**src/rtl/ex_pkg.sv**
```systemverilog
// Shared encodings and default latencies for the EX-stage sequencing controller.
package ex_pkg;

  localparam logic [1:0] OP_SINGLE = 2'b00;
  localparam logic [1:0] OP_MUL    = 2'b01;
  localparam logic [1:0] OP_DIV    = 2'b10;
  localparam logic [1:0] OP_REM    = 2'b11;

  typedef enum logic [1:0] {
    IDLE = 2'b00,
    RUN  = 2'b01,
    HOLD = 2'b10
  } ex_state_e;

  localparam int MUL_LAT_D = 4;
  localparam int DIV_LAT_D = 33;

endpackage

```
**src/rtl/ex_lat_counter.sv**
```systemverilog
// Loadable down-counter with clear, load, saturating decrement and zero flag.
module ex_lat_counter #(
  parameter int CNT_W = 6
) (
  input  logic             clk,
  input  logic             rst,
  input  logic             clear_i,
  input  logic             load_i,
  input  logic [CNT_W-1:0] load_val_i,
  input  logic             dec_i,
  output logic             zero_o
);

  logic [CNT_W-1:0] cnt_q;
  logic [CNT_W-1:0] cnt_d;

  always_comb begin
    cnt_d = cnt_q;
    if (clear_i) begin
      cnt_d = '0;
    end else if (load_i) begin
      cnt_d = load_val_i;
    end else if (dec_i && (cnt_q != '0)) begin
      cnt_d = cnt_q - 1'b1;
    end
  end

  always_ff @(posedge clk or negedge rst) begin
    if (!rst) begin
      cnt_q <= '0;
    end else begin
      cnt_q <= cnt_d;
    end
  end

  assign zero_o = (cnt_q == '0);

endmodule

```
**src/rtl/ex_mc_ctrl.sv**
```systemverilog
// EX-stage sequencer: completes single-cycle ops, launches MUL/DIV/REM on the
// shared iterative unit, counts its latency and handles flush and MEM stalls.
module ex_mc_ctrl
  import ex_pkg::*;
#(
  parameter int MUL_LAT = MUL_LAT_D,
  parameter int DIV_LAT = DIV_LAT_D,
  parameter int CNT_W   = 6
) (
  input  logic       clk,
  input  logic       rst,
  input  logic       id_valid_i,
  input  logic [1:0] id_op_i,
  input  logic       flush_i,
  input  logic       mem_stall_i,
  output logic       ex_stall_o,
  output logic       busy_o,
  output logic       unit_start_o,
  output logic       unit_sel_o,
  output logic       unit_abort_o,
  output logic       result_capture_o,
  output logic       ex_valid_o
);

  localparam logic [CNT_W-1:0] MUL_LOAD = CNT_W'(MUL_LAT - 1);
  localparam logic [CNT_W-1:0] DIV_LOAD = CNT_W'(DIV_LAT - 1);

  ex_state_e        state_q, state_d;
  logic             unit_start_q, unit_start_d;
  logic             unit_sel_q, unit_sel_d;
  logic             unit_abort_q, unit_abort_d;
  logic             ex_valid_q, ex_valid_d;
  logic             capture;
  logic             accept;
  logic             cnt_clear, cnt_load, cnt_dec, cnt_zero;
  logic [CNT_W-1:0] cnt_load_val;

  assign accept = (state_q == IDLE) && id_valid_i && !flush_i && !mem_stall_i;

  ex_lat_counter #(
    .CNT_W(CNT_W)
  ) u_cnt (
    .clk       (clk),
    .rst       (rst),
    .clear_i   (cnt_clear),
    .load_i    (cnt_load),
    .load_val_i(cnt_load_val),
    .dec_i     (cnt_dec),
    .zero_o    (cnt_zero)
  );

  always_comb begin
    state_d      = state_q;
    unit_start_d = 1'b0;
    unit_sel_d   = unit_sel_q;
    unit_abort_d = 1'b0;
    ex_valid_d   = 1'b0;
    capture      = 1'b0;
    cnt_clear    = 1'b0;
    cnt_load     = 1'b0;
    cnt_dec      = 1'b0;
    cnt_load_val = (id_op_i == OP_MUL) ? MUL_LOAD : DIV_LOAD;

    // Flush overrides everything, including a completion in the same cycle.
    if (flush_i) begin
      state_d      = IDLE;
      cnt_clear    = 1'b1;
      unit_abort_d = (state_q != IDLE);
    end else begin
      case (state_q)
        IDLE: begin
          if (accept) begin
            if (id_op_i == OP_SINGLE) begin
              ex_valid_d = 1'b1;
            end else begin
              cnt_load     = 1'b1;
              unit_sel_d   = (id_op_i != OP_MUL);
              unit_start_d = 1'b1;
              state_d      = RUN;
            end
          end
        end
        RUN: begin
          if (cnt_zero) begin
            if (!mem_stall_i) begin
              capture    = 1'b1;
              ex_valid_d = 1'b1;
              state_d    = IDLE;
            end else begin
              state_d = HOLD;
            end
          end else begin
            cnt_dec = 1'b1;
          end
        end
        HOLD: begin
          if (!mem_stall_i) begin
            capture    = 1'b1;
            ex_valid_d = 1'b1;
            state_d    = IDLE;
          end
        end
        default: begin
          state_d   = IDLE;
          cnt_clear = 1'b1;
        end
      endcase
    end
  end

  always_ff @(posedge clk or negedge rst) begin
    if (!rst) begin
      state_q      <= IDLE;
      unit_start_q <= 1'b0;
      unit_sel_q   <= 1'b0;
      unit_abort_q <= 1'b0;
      ex_valid_q   <= 1'b0;
    end else begin
      state_q      <= state_d;
      unit_start_q <= unit_start_d;
      unit_sel_q   <= unit_sel_d;
      unit_abort_q <= unit_abort_d;
      ex_valid_q   <= ex_valid_d;
    end
  end

  assign busy_o           = (state_q != IDLE);
  assign ex_stall_o       = (state_q != IDLE) || mem_stall_i;
  assign result_capture_o = capture;
  assign unit_start_o     = unit_start_q;
  assign unit_sel_o       = unit_sel_q;
  assign unit_abort_o     = unit_abort_q;
  assign ex_valid_o       = ex_valid_q;

endmodule

```
**config.mk**
```make
export PLATFORM = asap7
export DESIGN_NAME = ex_mc_ctrl
export DESIGN_NICKNAME = d
export VERILOG_FILES = /design/src/rtl/ex_pkg.sv /design/src/rtl/ex_lat_counter.sv /design/src/rtl/ex_mc_ctrl.sv
export SDC_FILE = /design/constraint.sdc
export NUM_CORES = 1
export LEC_CHECK = 0
export BUFFER_PORTS_ARGS = -buffer_cell BUFx2_ASAP7_75t_R
export CELL_PAD_IN_SITES_DETAIL_PLACEMENT = 1
export CELL_PAD_IN_SITES_GLOBAL_PLACEMENT = 2
export CORE_ASPECT_RATIO = 1.2
export CORE_MARGIN = 1.5
export CORE_UTILIZATION = 36
export CORNER = BC
export CTS_BUF_LIST = BUFx16f_ASAP7_75t_R
export DETAILED_ROUTE_END_ITERATION = 7
export PLACE_DENSITY_LB_ADDON = 0.1
export RECOVER_POWER = 25
export SLEW_MARGIN = 20
export SYNTH_ARGS = -nofsm -noshare
export SYNTH_HDL_FRONTEND = slang
export SYNTH_SLANG_ARGS = --single-unit
```
**constraint.sdc**
```tcl
# times in ps, capacitances in fF
create_clock -name clk -period 185 [get_ports clk]
set_input_delay 9.25 -clock clk [delete_from_list [all_inputs] [get_ports clk]]
set_output_delay 9.25 -clock clk [all_outputs]
set_load 1 [all_outputs]
```
### Yosys cells after proc, flatten, opt, wreduce, memory -nomap -nowiden

Cells that the tools add are included.
Widths: inputs -> output; s select.

* input bits: 7
* register bits after elaboration: 12
* word-level logic and storage cells: 62
* output and inout port bits: 7

* bitwise gates (word level): 2
* reduce and logical (&&, ||, !) cells: 16
* equality and inequality tests: 8
* muxes and demuxes: 29
* add/subtract/negate cells: 1

Operator list (number)
* $mux 6: 4
* $mux 1: 16
* $mux 2: 6
* $ne 3x3->1 const B: 4
* $reduce_and 4->1: 2
* $logic_not 6->1: 1
* $pmux 2 s3: 1
* $reduce_bool 6->1: 1
* $sub 6x1->6 const B: 1
* $eq 2x1->1 const B: 2
* $logic_and 1x1->1: 4
* $logic_not 2->1: 2
* $pmux 1 s3: 1
* $reduce_bool 3->1: 1
* $reduce_or 3->1: 1
* $eq 2x2->1 const B: 1
* $logic_not 1->1: 2
* $ne 2x1->1 const B: 1
* $not 1->1: 2
* $pmux 1 s2: 1
* $reduce_bool 2->1: 1
* $logic_or 1x1->1: 1

### Longest topological paths before layout

Gate-level depths: netlist of the first run.

* depth after elaboration: 9
* depth in mapped cells: 6
* mapped depth without buffers: 5

### Modules after synthesis

From an unflattened synthesis of the first run, not the netlist that was laid out.

* cells, all modules: 86
* area, all modules: 10.818 µm²

Modules (own cells, without submodules)
* ex_lat_counter: cells an instance 48, area an instance 5.992 µm², instances 1
* ex_mc_ctrl: cells an instance 38, area an instance 4.826 µm², instances 1

### Worst setup path after synthesis of the first run

Ideal clock, no wire load.

* path kind: reg2reg
* from: register state_q[1]
* to: register u_cnt.cnt_q[5]
* slack: 20.0 ps
* path buffers: 0
* cell stages (with the launch flop): 6
* clock period less this slack: 165.0 ps
* data arrival time: 150.2 ps
* required time: 170.2 ps
* cells stage by stage: DFFASRHQNx1 > NAND2x2 > OR4x2 > INVx4 > OA21x2 > AO32x2

* cells in the longest elaborated chain, start to end: 9

Ends and longest elaborated chain
* start: declaration: line ex_mc_ctrl.sv:28 `ex_state_e state_q, state_d;`
* start signal: assignment: line ex_mc_ctrl.sv:119 `state_q <= state_d;`
* $logic_not 2->1 *: line ex_mc_ctrl.sv:38, ex_mc_ctrl.sv:70
* $logic_and 1x1->1 (3 in a row): line ex_mc_ctrl.sv:38 `assign accept = (state_q == IDLE) && id_valid_i && !flush_i && !mem_stall_i;`
* $mux 1: line ex_mc_ctrl.sv:72 `if (accept) begin`
* $mux 1 *: line ex_mc_ctrl.sv:70 `case (state_q)`
* $mux 1 *: line ex_mc_ctrl.sv:65 `if (flush_i) begin`
* named net cnt_load: line ex_mc_ctrl.sv:35 `logic cnt_clear, cnt_load, cnt_dec, cnt_zero;`
* $mux 6: line ex_lat_counter.sv:21 `end else if (load_i) begin`
* $mux 6: line ex_lat_counter.sv:19 `if (clear_i) begin`
* end signal: assignment: line ex_lat_counter.sv:32 `cnt_q <= cnt_d;`
* end: declaration: line ex_lat_counter.sv:14 `logic [CNT_W-1:0] cnt_q;`

Mark *: on every way through the listed nets, which the timed path passes. The rest lies on a longest branch.
A chain may end at the register's enable or synchronous reset.

### Worst setup path after layout of the first run

* from: register u_cnt.cnt_q[4]
* to: output port result_capture_o

* cells in the longest elaborated chain, start to end: 4

Ends and longest elaborated chain
* $logic_not 6->1: line ex_lat_counter.sv:36 `assign zero_o = (cnt_q == '0);`
* $mux 1: line ex_mc_ctrl.sv:84 `if (cnt_zero) begin`
* $pmux 1 s2: line ex_mc_ctrl.sv:70
* $mux 1: line ex_mc_ctrl.sv:65
* end: declaration: line ex_mc_ctrl.sv:21 `output logic result_capture_o,`

No other way between the ends.

==> results by stage, run 1 <==
Run status:
- The run finished with clean final reports.

Min path:
- In this run the worst hold path is classified as primary input to flip-flop.

Layout:
- In the layout the commonest cells are BUFx2 (16), INVx1 (15), DFFASRHQNx1 (12), TIEHIx1 (12), BUFx3 (9).
- The library cell used most frequently in the layout, excluding fill and tap cells, is BUFx2.
- The share of cells above drive strength 1 is 46.4%.
- The fill cell instance count of the final layout is 213.
- The final net count is 120.
- 0 antenna diodes ended up in the layout.
- The synthesis-to-layout area growth is 42.8%.

Synthesis:
- The cell area after synthesis is 10.6 um^2.
- By area the synthesized netlist is led by DFFASRHQNx1 (43%), INVx1 (6.2%), AND2x2 (5.0%).
- Summed over its instances, the top area cell type makes up 43.0% of the synthesized netlist area.
- In this run the mean area of a mapped cell was 0.145 um^2.
- The warning count from the yosys run is 1.
- The number of distinct library cells after synthesis is 27.
- The post-synthesis register bit count is 12.
- DFFASRHQNx1 takes more of the synthesized area than any other cell.
- Summing the sequential cell areas from Yosys gives 43.0% of the chip area.
- Synthesis handed over a netlist of 73 instances.

Global route:
- The total congestion overflow after global routing is 0.
- The via count of the first global-routing pass was 876.
- The total track usage is 4.86%.
- The pin count of the biggest net entering global routing is 13.
- The wire length of the first global-routing pass is 425 um.

Die:
- The area of the die is 71.1 um^2.
- In this run the standard cell core region covers 27.9 um^2.
- The floorplan step set the die height to 8.94 um.
- The initial utilization of the core area, before any placement, comes to 38.0%.
- In this run the core area contains 21 standard-cell rows.
- The top-level I/O count is 14.
- The die is 7.95 um wide.

Routing:
- The number of remaining DRC errors is 0.
- The number of DRC violations after detailed-routing iteration 0 is 16.
- The count of nets left with antenna violations once routing finished came out at 0.
- Detailed routing inserted a total of 800 vias.
- The first detailed-routing pass ran for 2 iterations.
- The routed wirelength normalized by instance count is 1.62 um.
- The final wirelength is 250 um.
- In the routed layout, each cell is associated on average with a via count of 5.19.

Critical path:
- The slack of the worst reg-to-reg path is 6 ps.
- The worst register-to-register path begins at u_cnt.cnt_q[0].
- For the worst setup path, the data required time is 176 ps.
- STA puts the critical path data arrival time at 171 ps.
- The critical path is of the flip-flop to output pin type.
- The worst register-to-register path ends at u_cnt.cnt_q[1].
- The endpoint of the most critical setup path is result_capture_o.
- The worst setup path is captured at an output pin.
- The most critical setup path has its startpoint at u_cnt.cnt_q[4].
- The number of cells on the worst reg-to-reg path is 5.
- The top fanout value on the critical path is 3.
- The startpoint type of the worst setup path is a flip-flop.

Timing:
- The final count of pins violating max slew came to 0.
- For this run, the top clock speed supported by timing is 5540 MHz.
- The setup-violating endpoint count in the final report is 0.
- The final hold violation count was 0.
- For the pin with the worst max-slew slack, the measured transition is 48.5 ps.
- Across the routed clock network, the largest skew measured is 1.30 ps.
- The final critical path time including I/O delays and setup is 181 ps.
- Of the available clock period, the critical path in the final layout requires 97.6%.
- The total negative slack is 0 ps.
- Setup repair after global routing left no endpoint under its margin.
- Measured against its own limit, the worst slew margin works out to 84.8%.

Power:
- Overall power consumption after layout is estimated at 317 uW.
- The power per cell area is 21000 nW/um^2.
- IR analysis of the VDD net gives a maximum drop of 10.1 mV.
- The static leakage is 8.51 nW.

Clock network:
- The maximum buffer depth of the clock tree is 2.
- TritonCTS built the clock tree.
- TritonCTS created 3 clock buffers.
- CTS built an H-tree with a depth of 1.
- For the worst-skew pair, the clock arrives at the later sink with an insertion delay of 28 ps.
- The tree built by TritonCTS fans out to 12 sinks.
- The tree is rooted in a BUFx16f.
- The clock transition at the register clock pins on the worst setup and hold paths after CTS is 7 ps.

Run:
- The number of max-cap violations is 0.

Placed design:
- The quantity of I/O buffers inserted on ports is 13.
- The wire-length estimate of the detail-placed layout is 176 um.
- Routability-driven placement finished with a final weighted congestion of 0.480.
cell type report:
class | count | area [um^2] | area share (%)
multi-input combinational | 43 | 5.10 | 33.8
sequential | 12 | 4.55 | 30.1
timing repair buffer | 25 | 1.95 | 12.9
tap | 42 | 1.22 | 8.10
clock buffer | 3 | 0.962 | 6.36
inverter | 16 | 0.744 | 4.92
tie | 12 | 0.525 | 3.47
clock inverter | 1 | 0.0583 | 0.386
sequential cells by signal, indices dropped and copies added (netlist names):
signal / cells
ex_valid_o: 1
state_q: 2
u_cnt.cnt_q: 6
unit_abort_o: 1
unit_sel_o: 1
unit_start_o: 1
per-stage QoR:
step	cell area, um^2	utilization [%]	hold slack (ps)	worst slack (ps)	instances
after floorplan	11.1	-	-7.65	20.0	84
after global placement	13.4	48.2	13.8	17.4	142
after detailed placement	13.4	48.2	13.9	15.3	142
after CTS	15.1	54.3	0.585	3.84	154
after global routing	15.1	54.3	0.710	0.619	154
final	15.1	54.3	0.869	4.43	154
power by group:
part / switching (mW) / internal (mW)
Clock: 0.0486 / 0.149
Sequential: 0.00406 / 0.0654
Combinational: 0.0247 / 0.0250
critical path, stage by stage, from the launching register on:
cell and delay, ps:
DFFASRHQNx1 45, AND5x2 32, AND4x1 22, AO21x1 16
AND2x2 15, BUFx2 13
per-layer routing:
layer  GRT usage [%]  vias to the layer above  wire [um]
M1                 -                      317          -
M2              8.62                      440         80
M3              11.2                       34        138
M4              1.63                        9         21
M5              1.89                        0         10
M6                 0                        0          0
M7                 0                        -          0
worst min-delay path by stage:
stage | depth (start not counted) | start | to | slack (ps)
final | 2 | flush_i | unit_abort_o | 0.9
after global routing | 2 | flush_i | unit_abort_o | 0.7
after CTS | 2 | flush_i | unit_abort_o | 0.6
after detailed placement | 1 | rst | unit_abort_o | 14
after global placement | 1 | rst | unit_start_o | 14
after floorplan | 0 | rst | ex_valid_o | -8
cell usage after synthesis:
cell,instances
NAND2x2,1
DFFASRHQNx1,12
INVx1,15
AO32x2,1
AOI211x1,1
OA21x2,3
AO32x1,1
AO22x1,1
OR4x2,2
NAND2x1,1
AND5x1,2
TIEHIx1,1
XNOR2x2,2
BUFx6f,1
AND5x2,1
AO211x2,2
AND4x1,4
AND4x2,1
OR3x1,1
AND3x1,2
OAI21x1,2
AND2x2,6
INVx4,1
OA31x2,1
AO21x1,4
NOR2x1,2
OR2x2,2
cell families after synthesis:
family	count (synthesis)	share of synthesized area, %
buffers and inverters	17	8.40
DFF	12	43.0
other	1	0.413
AOI/OAI and AO/OA	16	20.1
xor gates and xnor gates	2	3.03
and+or+nand+nor	25	25.1
what timing repair did:
item,4_1_cts,5_1_grt
hold buffers,3,0
setup buffers,5,0
pin swaps,1,2
endpoints found under the setup margin,1,1
endpoints found under the hold margin,13,0
gates resized for setup,0,0
(Power assumes the default switching activity.)
==> run 2: changes to the inputs <==
ABC_AREA = 1   (was unset)
==> results by stage, run 2 <==
Timing:
- Static timing analysis puts the maximum clock frequency at 5600 MHz.
- The worst path needs 179 ps of the cycle, external delays included.
- Setup violations remaining at the end of the flow were counted as 0.
- The final count of pins violating max slew is 0.
- The final hold violation count is 0.
- Clock skew on the completed layout was measured at 0.977 ps.
- At the pin with the least slew margin, the transition time is 41.1 ps.
- Of the available clock period, the critical path in the final layout requires 96.5%.
- Across all setup checks in the final design, the least slack found is 6.50 ps.
- The total negative slack is 0 ps.
- Measured against its own limit, the worst slew margin works out to 87.2%.
- The post-route worst hold slack is 3.03 ps.

Synthesis:
- After synthesis, the share of flip-flops with an asynchronous set or reset is 100%.
- The number of distinct library cells after synthesis is 19.
- The most frequent cell after synthesis is INVx1.
- The share of the synthesized netlist area taken by xor and xnor gates is 1.30%.
- Synthesis produced a netlist whose cell count is 95.
- The warning count from the yosys run is 1.
- Yosys attributes the largest share of cell area to DFFASRHQNx1 (37%), NAND2x2 (11%), AOI21x1 (7.6%).
- The cell area after synthesis is 12.3 um^2.
- The mean cell area of the mapped netlist is 0.130 um^2.
- The post-synthesis register bit count is 12.
- The commonest cells after synthesis are INVx1 (19), DFFASRHQNx1 (12), NAND2x1 (9), NAND2x2 (9).
- The post-synthesis sequential area ratio is 36.8%.
- The synthesized netlist devotes 35.1% of its cell area to simple gates.
- For this run, the leading register cell type out of synthesis is DFFASRHQNx1.
- The synthesized netlist devotes 18.3% of its cell area to compound gates.
- The adder-cell share of the synthesized area is 0%.
- The library cell occupying the most area in the post-synthesis netlist is DFFASRHQNx1.
- After synthesis, the largest area contributor takes up 36.8% of total cell area.
- The dominant combinational cell family by area after synthesis is simple AND/OR/NAND/NOR gates.

Critical path:
- The startpoint type of the worst setup path is a flip-flop.
- The critical path is of the flip-flop to output pin type.
- The signal on the critical path passes through NAND2x2, NOR2x2, AND3x1, AOI21x1, NOR2x1, BUFx2.
- The master of the slowest instance on the critical path is DFFASRHQNx1.
- The arrival time of the worst setup path is 169 ps.
- The required time of the worst setup path is 176 ps.
- The top fanout value on the critical path is 3.
- The buffer and inverter count on the worst path is 1.
- The longest individual stage delay on the worst path is 47 ps.
- The worst setup path is captured at an output pin.
- Broken down by cell family, the worst path's largest delay share belongs to simple AND/OR/NAND/NOR gates.

Die:
- The die covers 78.6 um^2.
- From left edge to right edge, the die measures 8.35 um.
- The top-level I/O count is 14.
- The cell row count is 23.
- Once the floorplan was initialized, standard cells occupied 37.6% of the core.
- The area of the core is 32.9 um^2.
- The overall die height is 9.42 um.

Layout:
- The final cell count without fillers is 176.
- In the layout the commonest cells are INVx1 (18), BUFx2 (16), DFFASRHQNx1 (12), TIEHIx1 (12).
- The most flop-heavy register is u_cnt.cnt_q.
- The final instance area is 16.7 um^2.
- The share of cells above drive strength 1 is 34.6%.
- Relative to the synthesized area, the layout overhead comes to 35.4%.
- In the final layout, the registers with the most flip-flops are u_cnt.cnt_q x6, state_q x2.
- The register with the most flip-flops in the layout has 6 of them.
- The final net count is 138.
- The end-of-flow core utilization is 50.9%.
- The most common cell after layout, fill and taps aside is INVx1.
- The number of inserted diodes is 0.
- Fill cells in the final layout number 244.

Routing:
- The final wirelength is 229 um.
- Across all layers, the routed design uses 830 vias.
- Before antenna repair, the detailed router went through 2 iterations.
- The number of remaining DRC errors is 0.
- The routed wirelength normalized by instance count is 1.30 um.
- The count of nets left with antenna violations once routing finished came out at 0.
- After the first detailed-routing iteration, the DRC count stood at 10.
- In the routed layout, each cell is associated on average with a via count of 4.72.

Power:
- Summing internal, switching and leakage power gives 332 uW.
- Dividing total power by cell area gives a power density of 19900 nW/um^2.
- The static leakage is 9.25 nW.
- IR analysis of the VDD net gives a maximum drop of 11.7 mV.

Global route:
- The pin count of the biggest net entering global routing is 13.
- The total congestion overflow after global routing is 0.
- The first global-routing pass estimated 373 um of wire.
- Global routing consumed, over all layers together, 3.83% of the routing resources.
- The via count of the first global-routing pass is 870.

Clock network:
- Clock latency on the worst-skew pair, taken at its later pin, is 27 ps.
- The cell at the root of the clock tree is BUFx16f.
- The maximum buffer depth of the clock tree is 2.
- CTS saw 12 sinks.
- The CTS tree is built.
- Clock tree synthesis inserted a total of 3 buffers.
- The count of H-tree levels built during CTS is 1.
- Clock-pin slew was measured on the worst setup and hold paths at 7 ps.

Placed design:
- The half-perimeter wire length after placement is 198 um.
- The final RePlAce weighted congestion is 0.502.
- The count of buffers added on input and output ports is 13.
- After detailed placement, the total cell area comes to 15.1 um^2.
- The worst slack at placement is 11.9 ps.
- After detailed placement, the design holds a cell count of 165.

Run status:
- The flow ran to the end, and the final reports show no timing, DRC or antenna violations.

Min path:
- The type of the worst min-delay path is primary input to flip-flop.

Run:
- Across the run, the number of max-cap violations was 0.
[run 2: worst min-delay path, delay by kind of cell]
family / cells / cell delay [ps]
compound gates: 1 / 6
buf+inv: 2 / 25
[run 2: layout make-up]
| cell class | instances | area, um^2 | share of cell area (%) |
|---|---|---|---|
| clock buffers | 3 | 0.962 | 5.75 |
| flip-flops and latches | 12 | 4.55 | 27.2 |
| multi-input cells | 61 | 6.75 | 40.4 |
| well taps | 46 | 1.34 | 8.02 |
| inverters | 21 | 1.02 | 6.10 |
| tie cells | 12 | 0.525 | 3.14 |
| clock inverters | 1 | 0.0583 | 0.349 |
| repair buffers | 20 | 1.52 | 9.07 |
[run 2: power breakdown]
| group | switching, mW | total (mW) | internal, mW |
|---|---|---|---|
| registers | 0.00323 | 0.0690 | 0.0657 |
| logic | 0.0400 | 0.0663 | 0.0262 |
| clock network | 0.0480 | 0.197 | 0.149 |
[run 2: routing by layer]
metal	routed length, um	vias to the layer above	GRT usage (%)
M7	0	-	0
M1	-	347	-
M4	12	10	1.22
M6	0	0	0
M2	91	447	7.78
M3	118	26	7.97
M5	7	0	1.58
[run 2: worst paths after layout]
| path | startpoint | endpoint | slack [ps] | cells past startpoint |
|---|---|---|---|---|
| min in group asynchronous | rst | u_cnt.cnt_q[5] | 8 | 3 |
| max reg2reg | state_q[1] | u_cnt.cnt_q[4] | 15 | 7 |
| min reg2reg | unit_sel_o | unit_sel_o | 49 | 2 |
| max in group asynchronous | rst | unit_abort_o | 166 | 3 |
| min | flush_i | state_q[1] | 3 | 3 |
| max | u_cnt.cnt_q[1] | result_capture_o | 6 | 6 |
[run 2: timing repair]
action | in CTS | in global routing
resized for setup | 1 | 0
hold endpoints to repair | 13 | 0
pin swaps | 0 | 1
setup endpoints to repair | 1 | 1
hold buffers | 3 | 0
setup buffers | 2 | 2
[run 2: kinds of logic (layout without fill, tap and decap cells)]
group | Yosys count | count (layout)
AOI/OAI and AO/OA | 21 | 21
xor gates and xnor gates | 1 | 1
buffers and inverters | 21 | 45
DFF | 12 | 12
other | 1 | 12
and+or+nand+nor | 39 | 39
==> run 3: changes to the inputs <==
CAP_MARGIN = 20   (was unset)
CORE_UTILIZATION = 38   (was 36)
CTS_BUF_LIST = BUFx8_ASAP7_75t_R   (was BUFx16f_ASAP7_75t_R)
==> results by stage, run 3 (synthesis results as in run 2) <==
Placed design:
- The quantity of I/O buffers inserted on ports is 13.
- After detailed placement, the design holds a cell count of 163.
- Routability-driven placement finished with a final weighted congestion of 0.501.
- OpenSTA, run right after detailed placement, puts the worst setup slack at 11.5 ps.
- The wire-length estimate of the detail-placed layout is 197 um.
- Summing all placed instances gives a cell area of 15.1 um^2.

Run:
- The number of max-cap violations is 0.

Die:
- The die covers 75.8 um^2.
- The floorplan has 22 rows.
- 14 I/O pins were placed.
- The starting density of the core is 40.1%.
- The overall die height is 9.25 um.
- Measured along the x axis, the die boundary spans 8.20 um.
- In this run the standard cell core region covers 30.8 um^2.

Timing:
- On the final layout, the worst hold slack is 3.10 ps.
- The worst slew margin relative to its limit is 86.9%.
- The final hold violation count is 0.
- The final count of pins violating max slew came to 0.
- The setup-violating endpoint count in the final report is 0.
- The worst clock skew is 0.783 ps.
- Adding up every negative setup slack in the final design gives 0 ps.
- The achievable clock frequency is 5570 MHz.
- The final critical path time including I/O delays and setup is 179 ps.
- The actual slew at the worst max-slew pin is 41.8 ps.
- After layout, the worst path uses 97.0% of the clock period.
- In the post-route analysis, the smallest setup slack over all paths is 5.62 ps.

Routing:
- The detailed-routing iteration count for the pre-antenna-repair pass is 3.
- The routed design uses 18 um of M4 wire.
- After detailed routing, the wire length on M2 is 95 um.
- After detailed routing, the average wire length per cell comes to 1.35 um.
- The routed wire length on M3 is 120 um.
- After detailed routing, the number of remaining DRC violations is 0.
- The first routing iteration left 20 violations.
- The total number of vias is 865.
- The routed via count divided by cell count is 4.78.
- Summed over all layers, the routed wires come to 245 um.
- In this run the remaining antenna-violating nets after routing total 0.

Clock network:
- The later pin in the worst-skew pair is clocked with a latency of 32 ps.
- The total CTS buffers is 3.
- In this run the number of H-tree levels came out at 1.
- TritonCTS built the clock tree.
- The tree is rooted in a BUFx8.
- Clock tree synthesis found a total of 12 sinks.
- The clock transition at the register clock pins on the worst setup and hold paths after CTS is 9 ps.
- The maximum buffer depth of the clock tree is 2.

Power:
- The worst vdd rail ir drop is 8.44 mV.
- In this run the static leakage power is 9.76 nW.
- After layout, the design draws a total of 274 uW.
- Dividing total power by cell area gives a power density of 16100 nW/um^2.
- The switching power share of the total is 29.7%.
- The internal portion of the total power is 192 uW.
- Summed over all nets, the switching power comes to 81.4 uW.
- Of the total power, registers draw 25.0%.
- The proportion of power drawn by the clock network is 49.0%.
- The share of total power dissipated in combinational logic is 26.0%.

Layout:
- Cells with a size suffix above 1 make up 39.4% of the layout.
- The end-of-flow core utilization is 55.3%.
- The repair_antennas step left the layout with diodes totalling 0.
- In the final layout, the registers with the most flip-flops are u_cnt.cnt_q x6, state_q x2.
- The synthesis-to-layout area growth is 37.8%.
- The flip-flop count of the largest register, all copies and words added is 6.
- The most flop-heavy register is u_cnt.cnt_q.
- After filler insertion, the fill cell instance count of the layout stands at 241.
- The library cells used most frequently in the layout, excluding fill and tap cells, are INVx1 (18), BUFx2 (17), DFFASRHQNx1 (12), TIEHIx1 (12), BUFx3 (10).
- The final instance area is 17.0 um^2.
- At the end of the flow, the number of nets in the layout was 145.
- The library cell used most frequently in the layout, excluding fill and tap cells, is INVx1.
- The final cell count without fillers is 181.

Critical path:
- On the critical path, the stage with the largest delay is an instance of DFFASRHQNx1.
- The top fanout value on the critical path is 3.
- The startpoint type of the worst setup path is a flip-flop.
- Traced cell by cell, the critical path runs through NAND2x2, NOR2x2, AND3x2, AOI21x1, NOR2x1, BUFx2.
- STA classifies the critical path endpoint as an output pin.
- The source of the critical timing path is u_cnt.cnt_q[1].
- For the worst setup path, the data arrival time is 170 ps.
- In this run the critical register-to-register path is launched from state_q[0].
- The path depth of the worst reg2reg path is 8.
- The required time of the worst setup path is 176 ps.
- The critical path class is flip-flop to output pin.
- In this design, the stage delay of the slowest critical-path cell is 48 ps.

Global route:
- Entering global routing, the biggest net connects 13 pins.
- The total track usage is 4.11%.
- The wire length of the first global-routing pass is 394 um.
- The total congestion overflow after global routing is 0.
- The via count of the first global-routing pass is 879.

Run status:
- The run finished with clean final reports.

Min path:
- The type of the worst min-delay path is primary input to asynchronous set/reset pin.
-- run 3: cell types whose count changed in the layout (fill, tap and decap cells not counted), sizes merged --
| cell | change |
|---|---|
| BUF | +8 |
| INV | -1 |
-- run 3: what timing repair did --
| item | 4_1_cts | 5_1_grt |
|---|---|---|
| hold buffers | 4 | 0 |
| pin swaps | 0 | 1 |
| gates cloned | 0 | 0 |
| hold endpoints to repair | 13 | 0 |
| gates resized for setup | 1 | 2 |
| setup buffers | 4 | 6 |
| setup endpoints to repair | 1 | 1 |
-- run 3: cell type report --
class | count | area, um^2 | area share (%)
Tap cell | 44 | 1.28 | 7.54
Sequential cell | 12 | 4.55 | 26.7
Inverter | 21 | 1.02 | 6.00
Multi-Input combinational cell | 61 | 6.82 | 40.1
Tie cell | 12 | 0.525 | 3.08
Clock buffer | 4 | 0.700 | 4.11
Timing Repair Buffer | 27 | 2.11 | 12.4
-- run 3: critical path, delay by kind of cell (launching register included) --
| family | cells | cell delay (ps) |
|---|---|---|
| flops | 1 | 48 |
| buf+inv | 1 | 15 |
| simple gates | 4 | 60 |
| compound gates | 1 | 14 |
-- run 3: metal layers --
layer  part of all wire (%)  global-route usage [%]  up-vias
M1                        -                       -      361
M2                       39                    8.74      461
M3                       49                    7.91       31
M4                      7.3                    1.61       10
M5                      4.1                    1.87        2
M6                        0                       0        0
M7                        0                       0        -
-- run 3: worst paths after layout --
path	slack, ps	end
setup / recovery	6	result_capture_o
hold / removal	3	u_cnt.cnt_q[3]
setup reg to reg	8	u_cnt.cnt_q[5]
hold reg to reg	48	unit_sel_o
max in group asynchronous	173	unit_sel_o
min in group clk	5	ex_valid_o
-- run 3: power by group through the flow --
stage / Combinational (mW) / Sequential (mW) / Clock, mW
floorplan: 0.0497 / 0.0698 / 0
global placement: 0.0632 / 0.0703 / 0
detailed placement: 0.0633 / 0.0702 / 0
CTS: 0.0676 / 0.0687 / 0.135
global route: 0.0746 / 0.0686 / 0.140
finish: 0.0711 / 0.0685 / 0.134
